$ cat config.mk
export PLATFORM = asap7
export DESIGN_NAME = pc_sequencer
export DESIGN_NICKNAME = d
export VERILOG_FILES = /design/src/rtl/pc_sequencer.sv
export SDC_FILE = /design/constraint.sdc
export NUM_CORES = 1
export LEC_CHECK = 0
export BUFFER_PORTS_ARGS = -buffer_cell BUFx3_ASAP7_75t_R
export CAP_MARGIN = 20
export CORE_UTILIZATION = 35
export CORNER = TC
export CTS_CLUSTER_SIZE = 10
export DETAILED_ROUTE_END_ITERATION = 8
export PLACE_DENSITY_LB_ADDON = 0.1
export SETUP_SLACK_MARGIN = 50.0
export SLEW_MARGIN = 20
export SYNTH_ARGS = -nofsm -noshare
export SYNTH_HDL_FRONTEND = slang
export SYNTH_SLANG_ARGS = --single-unit
$ cat constraint.sdc
# times in ps, capacitances in fF
create_clock -name i_clock -period 420 [get_ports i_clock]
set_input_delay 84 -clock i_clock [delete_from_list [all_inputs] [get_ports i_clock]]
set_output_delay 84 -clock i_clock [all_outputs]
set_load 5 [all_outputs]
$ cat src/rtl/pc_sequencer.sv
// pc_sequencer: run controller for the MIPS fetch stage.
// Selects the next PC (jump > branch > PC+4), drives the PC hold line and
// sequences continuous run, debug single-step and the HALT drain.
module pc_sequencer #(
  parameter int DATA_WIDTH   = 32,
  parameter int DRAIN_CYCLES = 3,
  parameter int COUNT_WIDTH  = 32
) (
  input  logic                   i_clock,
  input  logic                   i_reset,
  input  logic                   i_start,
  input  logic                   i_step_mode,
  input  logic                   i_step,
  input  logic [DATA_WIDTH-1:0]  i_pc,
  input  logic                   i_stall,
  input  logic                   i_branch_taken,
  input  logic [DATA_WIDTH-1:0]  i_branch_target,
  input  logic                   i_jump,
  input  logic [DATA_WIDTH-1:0]  i_jump_target,
  input  logic                   i_halt_decoded,
  output logic [DATA_WIDTH-1:0]  o_pc_mux,
  output logic                   o_haltsignal,
  output logic                   o_flush,
  output logic [2:0]             o_state,
  output logic [COUNT_WIDTH-1:0] o_cycle_count,
  output logic                   o_done
);

  // Counter only ever holds DRAIN_CYCLES-1 down to 0.
  localparam int DRAIN_W = (DRAIN_CYCLES > 1) ? $clog2(DRAIN_CYCLES) : 1;
  localparam logic [DRAIN_W-1:0]     DRAIN_LOAD = DRAIN_W'(DRAIN_CYCLES - 1);
  localparam logic [COUNT_WIDTH-1:0] CNT_MAX    = {COUNT_WIDTH{1'b1}};

  typedef enum logic [2:0] {
    S_IDLE      = 3'd0,
    S_RUN       = 3'd1,
    S_STEP_WAIT = 3'd2,
    S_STEP_EXEC = 3'd3,
    S_DRAIN     = 3'd4,
    S_DONE      = 3'd5
  } state_t;

  state_t                   state_q, state_d;
  logic [DRAIN_W-1:0]       drain_q, drain_d;
  logic [COUNT_WIDTH-1:0]   count_q, count_d;
  logic                     done_q, done_d;

  logic                     advance;
  logic                     halt_accept;
  logic                     count_en;

  // Moore decode of the state register plus the combinational next-PC mux.
  always_comb begin
    advance      = (state_q == S_RUN) || (state_q == S_STEP_EXEC);
    halt_accept  = advance && i_halt_decoded && !i_stall;
    count_en     = advance || (state_q == S_DRAIN);
    o_haltsignal = !advance;
    o_flush      = advance && !i_stall && (i_jump || i_branch_taken || i_halt_decoded);
    if (i_jump) begin
      o_pc_mux = i_jump_target;
    end else if (i_branch_taken) begin
      o_pc_mux = i_branch_target;
    end else begin
      o_pc_mux = i_pc + DATA_WIDTH'(4);  // wraps naturally at 2^DATA_WIDTH
    end
  end

  // Next-state, drain counter and cycle counter logic.
  always_comb begin
    state_d = state_q;
    drain_d = drain_q;
    count_d = count_q;
    case (state_q)
      S_IDLE: begin
        if (i_start) begin
          state_d = i_step_mode ? S_STEP_WAIT : S_RUN;
          count_d = {COUNT_WIDTH{1'b0}};
        end else begin
          state_d = S_IDLE;
        end
      end
      S_RUN: begin
        if (halt_accept) begin
          state_d = S_DRAIN;
          drain_d = DRAIN_LOAD;
        end else begin
          state_d = S_RUN;
        end
      end
      S_STEP_WAIT: begin
        if (i_step) begin
          state_d = S_STEP_EXEC;
        end else begin
          state_d = S_STEP_WAIT;
        end
      end
      S_STEP_EXEC: begin
        if (halt_accept) begin
          state_d = S_DRAIN;
          drain_d = DRAIN_LOAD;
        end else begin
          state_d = S_STEP_WAIT;
        end
      end
      S_DRAIN: begin
        if (drain_q == {DRAIN_W{1'b0}}) begin
          state_d = S_DONE;
        end else begin
          state_d = S_DRAIN;
          drain_d = drain_q - DRAIN_W'(1);
        end
      end
      S_DONE: begin
        state_d = S_DONE;
      end
      default: begin
        state_d = S_IDLE;
        drain_d = {DRAIN_W{1'b0}};
      end
    endcase
    // Executed-cycle count saturates instead of wrapping.
    if (count_en && (count_q != CNT_MAX)) begin
      count_d = count_q + COUNT_WIDTH'(1);
    end else begin
      count_d = count_d;
    end
    done_d = (state_d == S_DONE);
  end

  // State, counters and done flag; synchronous reset discards any drain in flight.
  always_ff @(posedge i_clock) begin
    if (i_reset) begin
      state_q <= S_IDLE;
      drain_q <= {DRAIN_W{1'b0}};
      count_q <= {COUNT_WIDTH{1'b0}};
      done_q  <= 1'b0;
    end else begin
      state_q <= state_d;
      drain_q <= drain_d;
      count_q <= count_d;
      done_q  <= done_d;
    end
  end

  assign o_state       = state_q;
  assign o_cycle_count = count_q;
  assign o_done        = done_q;

endmodule

Word level (Yosys, flattened, before mapping) --
Index checks and enable logic that the tools add are counted.
Storage, ports and cells: register bits 38, input bits 105, word-level logic and storage cells 51
Operators by class: add/sub/neg operators 3, eq/ne operators 9, muxes and demuxes 15, bitwise logic cells 1, reduce and logical (&&, ||, !) cells 19
Operators with widths (number):
- 32-bit 2-to-1 mux | 5
- 32-bit by 1-bit adder with 32-bit output (second input constant) | 1
- 32-bit by 3-bit adder with 32-bit output (second input constant) | 1
- 32-bit inequality test (second input constant) | 1
- 3-bit case mux with 6 select lines | 1
- 3-bit equality test (second input constant) | 3
- 2-bit 2-to-1 mux | 4
- 3-bit by 2-bit equality test with 1-bit output (second input constant) | 2
- 3-bit 2-to-1 mux | 2
- 2-bit case mux with 3 select lines | 1
- 1-bit logical AND | 5
- 1-bit logical OR | 4
- 2-bit nonzero test | 2
- 3-bit by 1-bit equality test with 1-bit output (second input constant) | 1
- 3-bit zero test | 1
- 3-bit AND reduction | 1
- 3-bit OR reduction | 1
- 1-bit zero test | 2
- 2-bit zero test | 1
- 1-bit 2-to-1 mux | 2
- 2-bit by 1-bit inequality test with 1-bit output (second input constant) | 1
- 2-bit inequality test (second input constant) | 1
- 2-bit AND reduction | 1
- 2-bit OR reduction | 1
- 2 further kinds | 2

Longest topological paths before layout --
Gate-level depths: netlist of run 1.
depth in word-level cells 7, depth in mapped cells 8

Least setup slack after synthesis of run 1 --
OpenSTA, ideal clock, no wires.
kind input-to-output, from input i_pc[5], to output o_pc_mux[31], arrival time 357.0 ps, data required time 336.0 ps, setup slack -21.0 ps, stages 7, buffers on the path 1, cells stage by stage AND4x1 > AND5x1 > BUFx3 > AND4x1 > NAND2x1 > XNOR2x2 > AO222x2
On the way: longest elaborated chain between the ends 3
RTL lines:
- from (decl) | line 14 | input logic [DATA_WIDTH-1:0] i_pc,
- 32-bit by 3-bit adder with 32-bit output | line 64 | o_pc_mux = i_pc + DATA_WIDTH'(4);
- 32-bit 2-to-1 mux | line 61 | end else if (i_branch_taken) begin
- 32-bit 2-to-1 mux | line 59 | if (i_jump) begin
- to (decl) | line 21 | output logic [DATA_WIDTH-1:0] o_pc_mux,
No other way between the ends.

Worst setup path in the final report of run 1 --
from input i_pc[4], to output o_pc_mux[19]
Same word-level chain as after synthesis.

==> impl_metrics.json, run 1 <==
{
  "synthDominantCellAreaShare": 0.218,
  "violations": "negative setup slack",
  "ys_top_cells_by_area": "DFFHQNx1_ASAP7_75t_R (22%), AO21x1_ASAP7_75t_R (7.8%), AND3x1_ASAP7_75t_R (6.2%), XOR2x2_ASAP7_75t_R (5.7%), OA21x2_ASAP7_75t_R (5.6%)",
  "drt_drc_violations_left": 0,
  "die_width_um": 14.0,
  "seqCellArea_sq_um": 11.1,
  "post_route_cells_drive_above_1_share": 0.580,
  "synth_fa_ha_area_frac": 0,
  "pwr_dens_mw_per_mm2": 4630,
  "mappedNetlistArea_sq_um": 50.7,
  "finalSetupTns_ps": -20.8,
  "synth_sequential_area_ratio": 0.218,
  "ioPinCount": 175,
  "crit_path_max_fanout": 6,
  "gpl.final_weighted_congestion": 0.554,
  "unrepaired_setup_endpoints_after_global_routing": "yes",
  "clock.fmax_mhz": 2360,
  "layout_cells_excl_fill": 728,
  "via_per_inst": 7.22,
  "netlist-cell-type-count": 33,
  "synth_simple_gate_area_share": 0.311,
  "result_of_the_run": "complete, but fails checks",
  "avgSynthCellArea_sq_um": 0.114,
  "path_common_cell": "BUFx6f_ASAP7_75t_R",
  "yosys.cell_count.top_type": "INVx1_ASAP7_75t_R",
  "layout_setup_ws_ps": -3.96,
  "skew_ps": 2.76,
  "ys.warnings.count": 1,
  "design_power_total_mw": 0.340,
  "synth_comb_area_leader": "simple AND/OR/NAND/NOR gates",
  "final_antenna_net_count": 0,
  "async_flop_share": 0,
  "holdPathStages": 2,
  "area_added_between_synthesis_and_finish_pct": 44.6,
  "num-nets-final": 744,
  "initial_utilization": 0.356,
  "cp.required_ps": 336,
  "timing.max_cap.violations": 0,
  "leakagePower_nw": 74.3,
  "drtPass1Iterations": 4,
  "diodes": 0,
  "violation_count_after_the_first_detailed_route_iteration": 158,
  "num_vias": 5254,
  "report.final.hold_viol_count": 0,
  "worst_path_cell_with_the_longest_stage_delay": "AND5x2_ASAP7_75t_R",
  "clockBufferDepth": 2,
  "placed_insts": 704,
  "rows": 44,
  "detail_route.wirelength_um": 1630,
  "io_buffers": 174,
  "final_setup_viols": 9,
  "grt_usage": 0.0965,
  "critical_path.max_stage_delay_ps": 44,
  "ctsRootBufferMaster": "BUFx4_ASAP7_75t_R",
  "yosys_most_used_dff": "DFFHQNx1_ASAP7_75t_R",
  "worst_slew_pin_slew_ps": 124,
  "vdd_drop_max_v": 0.00146,
  "synthTopCellsByCount": "INVx1_ASAP7_75t_R (48), AO21x1_ASAP7_75t_R (45), DFFHQNx1_ASAP7_75t_R (38)",
  "timing.reg2reg.setup_slack_ps": 57,
  "finalCriticalPeriod_ps": 424,
  "wire_per_inst_um": 2.24,
  "clock_sinks": 38,
  "synth_seq_cells": 38,
  "die_area_sq_um": 197,
  "detailed_place_hpwl_um": 1250,
  "synth_compound_area_frac": 0.299,
  "numCtsBuffers": 5,
  "crit_end_category": "output port",
  "tritoncts": "built",
  "report.final.slew_viol_count": 0,
  "total_congestion_overflow": 0,
  "synth_area_leader_cell": "DFFHQNx1_ASAP7_75t_R",
  "startpoint_type": "input port",
  "worstHoldPathType": "in2reg",
  "multi_input_comb_area_sq_um": 36.7,
  "yosys.area_share.xor_xnor": 0.0853,
  "max_slew_margin_vs_limit": 0.611,
  "global_route_wire_length_before_repair_um": 2460,
  "insertion_delay_ps": 57,
  "cts_htree_levels": 2,
  "maximum_number_of_pins_on_one_net_before_global_route_repair": 31,
  "crit_type": "in2out",
  "finalHoldWorstSlack_ps": 54.4,
  "fin_crit_sh": 1.01,
  "clk_pin_slew_worst_paths_ps": 23,
  "final_core_util": 0.515,
  "critical_path.cell_chain": "BUFx6f > AND4x2 > AND5x2 > BUFx6f > AND4x1 > XOR2x2 > OA21x2 > AO21x2 > BUFx6f",
  "arrival_ps": 340,
  "syn-instance-count": 445,
  "synth_fp_nets": 550,
  "r2r.worst_path.cells": 7,
  "fillers": 795,
  "levels_on_crit_path": 9,
  "core_sq_um": 142,
  "fp.dieH_um": 14.0,
  "via_count_of_the_first_global_routing_pass": 4992,
  "critPathBufInv": 3,
  "worst_path_dominant_cell_family": "simple AND/OR/NAND/NOR gates"
}
## final timing paths
check / from / end
min: i_reset / o_cycle_count[20]$_SDFFE_PP0P_
min reg2reg: drain_q[1]$_SDFFE_PP0P_ / drain_q[1]$_SDFFE_PP0P_
max reg2reg: o_cycle_count[1]$_SDFFE_PP0P_ / o_cycle_count[29]$_SDFFE_PP0P_
max: i_pc[4] / o_pc_mux[19]
## sequential cells by signal (all words and copies together), names as in the netlist
name,cells
o_done,1
drain_q,2
o_state,3
o_cycle_count,32
## final cells by class
class / instances / area share
Inverter: 48 / 0.0286
Clock buffer: 8 / 0.0117
Sequential cell: 38 / 0.151
Multi-Input combinational cell: 336 / 0.500
Timing Repair Buffer: 210 / 0.274
Tap cell: 88 / 0.0350
## per-layer routing
layer  share of wire  track usage  wire, um  vias to the layer above
M7                 0            0         0                        -
M6                 0            0         0                        0
M5             0.071       0.0376       115                        2
M4              0.11       0.0431       182                      130
M3              0.44        0.180       722                      375
M2              0.37        0.212       610                     2718
M1                 -            -         -                     2029
## report_power, final
group / switching [mW] / leakage, nW / internal (mW)
registers: 0.00199 / 8.33 / 0.109
logic: 0.0751 / 64.9 / 0.0821
clock network: 0.0372 / 1.01 / 0.0346
## placed cells by master, fill, tap and decap left out, types with 9 or more instances in the layout
cell type and count:
BUFx3_ASAP7_75t_R 184, INVx1_ASAP7_75t_R 48, DFFHQNx1_ASAP7_75t_R 38, AND3x1_ASAP7_75t_R 35, AO21x1_ASAP7_75t_R 35, OA21x2_ASAP7_75t_R 30
BUFx6f_ASAP7_75t_R 23, AND2x2_ASAP7_75t_R 20, OA211x2_ASAP7_75t_R 20, XOR2x2_ASAP7_75t_R 18, OR2x2_ASAP7_75t_R 17, OR3x1_ASAP7_75t_R 17
AND4x1_ASAP7_75t_R 16, OR4x1_ASAP7_75t_R 16, NAND2x1_ASAP7_75t_R 13, OAI21x1_ASAP7_75t_R 13, AO21x2_ASAP7_75t_R 10, NOR2x1_ASAP7_75t_R 10
XNOR2x2_ASAP7_75t_R 9
## logic make-up (layout without fill, tap and decap cells)
family | Yosys count | after routing
flip-flops | 38 | 38
buffers and inverters | 75 | 266
XOR/XNOR | 27 | 27
AND/OR/NAND/NOR | 168 | 170
AO/OA/AOI/OAI | 137 | 139
## metrics by stage
stage          area [sq um]  setup WS (ps)
2_1_floorplan          51.5           8.27
3_3_place_gp           69.0          -19.8
3_5_place_dp           69.0          -20.8
4_1_cts                72.1          -5.20
5_1_grt                73.4          -10.1
6_report               73.4          -3.96
## what timing repair did
item | in CTS | in global routing
gates resized for setup | 43 | 11
hold buffers | 0 | 0
setup buffers | 6 | 6
hold endpoints to repair | 0 | 0
endpoints found under the setup margin | 32 | 48
gates cloned | 2 | 2
pin swaps | 21 | 21
Power figures use the tool's default switching activity.
==> run 2, diff against run 1 <==
--- a/config.mk
+++ b/config.mk
@@ -11,7 +11,7 @@
 export CORNER = TC
 export CTS_CLUSTER_SIZE = 10
 export DETAILED_ROUTE_END_ITERATION = 8
-export PLACE_DENSITY_LB_ADDON = 0.1
+export PLACE_DENSITY = 0.74
 export SETUP_SLACK_MARGIN = 50.0
 export SLEW_MARGIN = 20
 export SYNTH_ARGS = -nofsm -noshare
==> run 2 against run 1 <==
Net effect: the flow still finishes with violations (negative setup slack); utilization up 0.24 points; count of clock-buffer cells in the layout unchanged; clock skew is 0.81 ps higher; largest cell class unchanged; register-to-register slack got worse by 9 ps; worst hold slack better by 2.0 ps; non-clock buffer count is 3 higher; sequential cell count unchanged; first-iteration DRC count shrank 29%; final cell count did not move; power about the same; global-route usage is 0.52 points lower.
==> impl_metrics.json, run 2 (synthesis results as in run 1) <==
{
  "result_of_the_run": "complete, but fails checks",
  "violations": "negative setup slack",
  "cts_htree_levels": 2,
  "design_power_total_mw": 0.340,
  "via_per_inst": 7.33,
  "switching_share": 0.327,
  "wire_per_inst_um": 2.12,
  "worst_slew_pin_slew_ps": 89.4,
  "layout_setup_ws_ps": -7.95,
  "mostFrequentLayoutCell": "BUFx3_ASAP7_75t_R",
  "via_count_of_the_first_global_routing_pass": 5097,
  "crit_end_category": "output port",
  "finalSetupTns_ps": -23.4,
  "die_area_sq_um": 197,
  "num_vias": 5335,
  "global_route_wire_length_before_repair_um": 2390,
  "ioPinCount": 175,
  "power.switching_mw": 0.111,
  "dpl_worst_slack_ps": -24.5,
  "area_added_between_synthesis_and_finish_pct": 45.3,
  "max_slew_margin_vs_limit": 0.721,
  "diodes": 0,
  "timing.reg2reg.setup_slack_ps": 48,
  "drtPass1Iterations": 3,
  "io_buffers": 174,
  "maximum_number_of_pins_on_one_net_before_global_route_repair": 31,
  "core_sq_um": 142,
  "final_setup_viols": 5,
  "most-common-layout-cells": "BUFx3_ASAP7_75t_R (183), INVx1_ASAP7_75t_R (47), DFFHQNx1_ASAP7_75t_R (38)",
  "initial_utilization": 0.356,
  "insertion_delay_ps": 56,
  "internal_power_mw": 0.229,
  "total_congestion_overflow": 0,
  "crit_path_max_fanout": 7,
  "p_comb_frac": 0.459,
  "p_clk_frac": 0.216,
  "detail_route.wirelength_um": 1540,
  "rows": 44,
  "fillers": 755,
  "skew_ps": 3.57,
  "tritoncts": "built",
  "violation_count_after_the_first_detailed_route_iteration": 112,
  "die_width_um": 14.0,
  "worstHoldPathType": "in2reg",
  "clk_pin_slew_worst_paths_ps": 23,
  "gpl.final_weighted_congestion": 0.565,
  "timing.max_cap.violations": 0,
  "arrival_ps": 344,
  "pwr_dens_mw_per_mm2": 4610,
  "report.final.slew_viol_count": 0,
  "hold_buffers": 0,
  "clock_sinks": 38,
  "final_antenna_net_count": 0,
  "drt_drc_violations_left": 0,
  "ctsRootBufferMaster": "BUFx4_ASAP7_75t_R",
  "largest_register_ff_count": 32,
  "startpoint_type": "input port",
  "finalCriticalPeriod_ps": 428,
  "clockBufferDepth": 2,
  "post_route_cells_drive_above_1_share": 0.583,
  "fin_crit_sh": 1.02,
  "numCtsBuffers": 5,
  "grt_usage": 0.0913,
  "fp.dieH_um": 14.0,
  "cp.required_ps": 336,
  "clock.fmax_mhz": 2340,
  "report.final.hold_viol_count": 0,
  "share_seq_of_total_power": 0.325,
  "crit_type": "in2out",
  "unrepaired_setup_endpoints_after_global_routing": "yes",
  "vdd_drop_max_v": 0.00151,
  "detailed_place_hpwl_um": 1230,
  "leakagePower_nw": 74.8,
  "num-nets-final": 744
}
## run 2: changes by cell type in the layout (fill, tap and decap cells not counted), sizes merged
| cell | before | now |
|---|---|---|
| OA21 | 30 | 28 |
| BUF | 218 | 221 |
| AND2 | 23 | 22 |
## run 2: per-stage QoR
| stage | cell area [sq um] | std cells | util | hold slack, ps |
|---|---|---|---|---|
| 3_3_place_gp | 69.1 | 705 | 0.485 | 64.8 |
| 2_1_floorplan | 51.5 | 445 | - | 61.8 |
| 6_report | 73.7 | 728 | 0.518 | 56.4 |
| 3_5_place_dp | 69.1 | 705 | 0.485 | 66.3 |
| 4_1_cts | 72.7 | 721 | 0.510 | 55.2 |
| 5_1_grt | 73.7 | 728 | 0.518 | 54.5 |
## run 2: power groups by stage
| stage | Clock, mW | Sequential (mW) | Combinational, mW |
|---|---|---|---|
| after global routing | 0.0778 | 0.110 | 0.161 |
| after detailed placement | 0 | 0.115 | 0.145 |
| after floorplan | 0 | 0.115 | 0.0973 |
| after global placement | 0 | 0.115 | 0.144 |
| after CTS | 0.0743 | 0.110 | 0.155 |
| final | 0.0734 | 0.110 | 0.156 |
## run 2: per-layer routing
metal  GRT usage  vias to the layer above  routed length [um]
M1             -                     2024                   -
M2         0.185                     2750                 509
M3         0.180                      426                 721
M4        0.0453                      135                 197
M5        0.0361                        0                 115
M6             0                        0                   0
M7             0                        -                   0
## run 2: final timing paths
check	from	endpoint	depth (start not counted)
worst min register to register	drain_q[1]$_SDFFE_PP0P_	drain_q[1]$_SDFFE_PP0P_	2
worst max-delay path	i_pc[2]	o_pc_mux[29]	8
worst max register to register	o_cycle_count[2]$_SDFFE_PP0P_	o_cycle_count[30]$_SDFFE_PP0P_	7
worst min-delay path	i_reset	drain_q[1]$_SDFFE_PP0P_	2
## run 2: what timing repair did
action                     CTS  global route
gates cloned                 1             0
setup endpoints to repair   29            28
pin swaps                   17            26
resized for setup           56             8
setup buffers                7             7
## run 2: critical path, stage by stage
cell,delay [ps]
BUFx12f_ASAP7_75t_R,12
AND4x2_ASAP7_75t_R,42
AND5x2_ASAP7_75t_R,46
AND3x4_ASAP7_75t_R,34
AND5x2_ASAP7_75t_R,32
XOR2x2_ASAP7_75t_R,28
AO222x2_ASAP7_75t_R,42
BUFx6f_ASAP7_75t_R,21
## run 2: area by class of cell
class                   count  area (sq um)  share of cell area
multi-input cells         333          36.4               0.494
well taps                  88          2.57              0.0348
clock buffers               8         0.904              0.0123
repair buffers            213          20.6               0.280
flip-flops and latches     38          11.1               0.150
inverters                  48          2.11              0.0287
==> run 3, diff against run 2 <==
--- a/config.mk
+++ b/config.mk
@@ -12,6 +12,7 @@
 export CTS_CLUSTER_SIZE = 10
 export DETAILED_ROUTE_END_ITERATION = 8
 export PLACE_DENSITY = 0.74
+export RECOVER_POWER = 25
 export SETUP_SLACK_MARGIN = 50.0
 export SLEW_MARGIN = 20
 export SYNTH_ARGS = -nofsm -noshare
==> run 3 against run 2 <==
Net effect: the run still ends with negative setup slack unresolved; clock skew up 0.067 ps; final cell count unchanged; fmax unchanged; via count is essentially flat; register-to-register slack hardly changed; global-route usage did not move; die area did not move; sequential cell count unchanged; largest power group unchanged.
==> impl_metrics.json, run 3 (synthesis results as in run 1) <==
{
  "ioPinCount": 175,
  "via_per_inst": 7.33,
  "worstHoldPathType": "in2reg",
  "holdPathStages": 2,
  "worst_hold_path.endpoint": "o_cycle_count[12]$_SDFFE_PP0P_",
  "worst_slew_pin_slew_ps": 89.5,
  "layout_cells_excl_fill": 728,
  "ctsRootBufferMaster": "BUFx4_ASAP7_75t_R",
  "final_setup_viols": 5,
  "layout_setup_ws_ps": -7.95,
  "critical_path.reg2reg.endpoint": "o_cycle_count[30]$_SDFFE_PP0P_",
  "post_route_cells_drive_above_1_share": 0.583,
  "area_added_between_synthesis_and_finish_pct": 44.7,
  "clockBufferDepth": 2,
  "startpoint_type": "input port",
  "crit_end_category": "output port",
  "maximum_number_of_pins_on_one_net_before_global_route_repair": 31,
  "global_route_wire_length_before_repair_um": 2390,
  "route.m3.wl_um": 721,
  "cts_htree_levels": 2,
  "numCtsBuffers": 5,
  "diodes": 0,
  "clock_sinks": 38,
  "clock.fmax_mhz": 2340,
  "cp.required_ps": 336,
  "largest_register_ff_count": 32,
  "critical_path.max_stage_delay_ps": 46,
  "detailed_place_hpwl_um": 1230,
  "violations": "negative setup slack",
  "switching_share": 0.328,
  "tritoncts": "built",
  "violation_count_after_the_first_detailed_route_iteration": 112,
  "internal_power_mw": 0.229,
  "total_congestion_overflow": 0,
  "r2r.worst_path.cells": 7,
  "mostFrequentLayoutCell": "BUFx3_ASAP7_75t_R",
  "timing.reg2reg.setup_slack_ps": 47,
  "num_vias": 5338,
  "clk_pin_slew_worst_paths_ps": 23,
  "vdd_drop_max_v": 0.00151,
  "crit_path_max_fanout": 7,
  "result_of_the_run": "complete, but fails checks",
  "fp.dieH_um": 14.0,
  "path_common_cell": "AND5x2_ASAP7_75t_R",
  "hold_buffers": 0,
  "arrival_ps": 344,
  "detail_route.wirelength_um": 1550,
  "max_slew_margin_vs_limit": 0.720,
  "wirelength_m2_um": 514,
  "unrepaired_setup_endpoints_after_global_routing": "yes",
  "p_clk_frac": 0.217,
  "skew_ps": 3.64,
  "io_buffers": 174,
  "p_comb_frac": 0.459,
  "most-common-layout-cells": "BUFx3_ASAP7_75t_R (162), INVx1_ASAP7_75t_R (47), DFFHQNx1_ASAP7_75t_R (38)",
  "critical_path.cell_chain": "BUFx12f > AND4x2 > AND5x2 > AND3x4 > AND5x2 > XOR2x2 > AO222x2 > BUFx6f",
  "design_power_total_mw": 0.340,
  "grt_usage": 0.0913,
  "insertion_delay_ps": 56,
  "share_seq_of_total_power": 0.325,
  "worst_flop_to_flop_path_startpoint": "o_cycle_count[2]$_SDFFE_PP0P_",
  "timing.max_cap.violations": 0,
  "core_sq_um": 142,
  "timing.critical_path.from": "i_pc[2]",
  "power.switching_mw": 0.112,
  "leakagePower_nw": 73.5,
  "drt_drc_violations_left": 0,
  "die_area_sq_um": 197,
  "worst_path_cell_with_the_longest_stage_delay": "AND5x2_ASAP7_75t_R",
  "placed_insts": 705,
  "pwr_dens_mw_per_mm2": 4630,
  "num-nets-final": 744,
  "finalCriticalPeriod_ps": 428,
  "crit_type": "in2out",
  "report.final.slew_viol_count": 0,
  "final_antenna_net_count": 0,
  "final_area_sq_um": 73.4,
  "fin_crit_sh": 1.02,
  "routed_wire_length_on_m4_um": 194,
  "gpl.final_weighted_congestion": 0.565,
  "drtPass1Iterations": 3,
  "wire_per_inst_um": 2.12,
  "report.final.hold_viol_count": 0,
  "hold_path.startpoint": "i_reset",
  "die_width_um": 14.0,
  "via_count_of_the_first_global_routing_pass": 5097,
  "initial_utilization": 0.356,
  "rows": 44,
  "dpl-instance-area_sq_um": 69.1
}
[run 3: changes by cell type in the layout (fill, tap and decap cells not counted)]
| cell | delta |
|---|---|
| BUFx2_ASAP7_75t_R | +21 |
| BUFx3_ASAP7_75t_R | -21 |
[run 3: layout make-up]
cell class                      instances  area, sq um
Clock buffer                            8        0.904
Fill cell                             753         69.0
Inverter                               48         2.11
Multi-Input combinational cell        333         36.4
Sequential cell                        38         11.1
Tap cell                               88         2.57
Timing Repair Buffer                  213         20.3
[run 3: how the worst max path moves through the flow]
stage	end	slack (ps)	cells after the start
after floorplan	o_pc_mux[31]	8	7
after global routing	o_pc_mux[29]	-11	8
after detailed placement	o_pc_mux[29]	-25	8
after CTS	o_pc_mux[29]	-8	8
final	o_pc_mux[29]	-8	8
after global placement	o_pc_mux[29]	-23	8
[run 3: critical path, delay by kind of cell]
family | cells | cell delay (ps)
xor gates and xnor gates | 1 | 28
buffers and inverters | 2 | 33
and+or+nand+nor | 4 | 154
AOI/OAI and AO/OA | 1 | 42
[run 3: what timing repair did]
action / in CTS / in global routing
setup buffers: 7 / 7
gates cloned: 1 / 0
pin swaps: 17 / 26
setup endpoints to repair: 29 / 28
endpoints found under the hold margin: 0 / 0
gates resized for setup: 56 / 8
[run 3: per-layer routing]
metal | vias up | global-route usage | part of all wire
M7 | - | 0 | 0
M3 | 430 | 0.180 | 0.47
M4 | 135 | 0.0453 | 0.13
M6 | 0 | 0 | 0
M5 | 0 | 0.0361 | 0.074
M1 | 2024 | - | -
M2 | 2749 | 0.185 | 0.33
[run 3: power groups by stage]
| stage | logic, mW | clock network (mW) | registers [mW] |
|---|---|---|---|
| after floorplan | 0.0973 | 0 | 0.115 |
| after global placement | 0.144 | 0 | 0.115 |
| after detailed placement | 0.145 | 0 | 0.115 |
| after CTS | 0.155 | 0.0743 | 0.110 |
| after global routing | 0.161 | 0.0778 | 0.110 |
| final | 0.156 | 0.0738 | 0.110 |
[run 3: per-stage QoR]
| stage | hold WS [ps] | util | setup WS, ps | setup TNS, ps |
|---|---|---|---|---|
| 2_1_floorplan | 61.8 | - | 8.27 | 0 |
| 3_3_place_gp | 64.8 | 0.485 | -22.9 | -135 |
| 3_5_place_dp | 66.3 | 0.485 | -24.5 | -147 |
| 4_1_cts | 55.2 | 0.510 | -7.67 | -17.0 |
| 5_1_grt | 54.5 | 0.515 | -11.1 | -42.4 |
| 6_report | 56.4 | 0.515 | -7.95 | -23.4 |
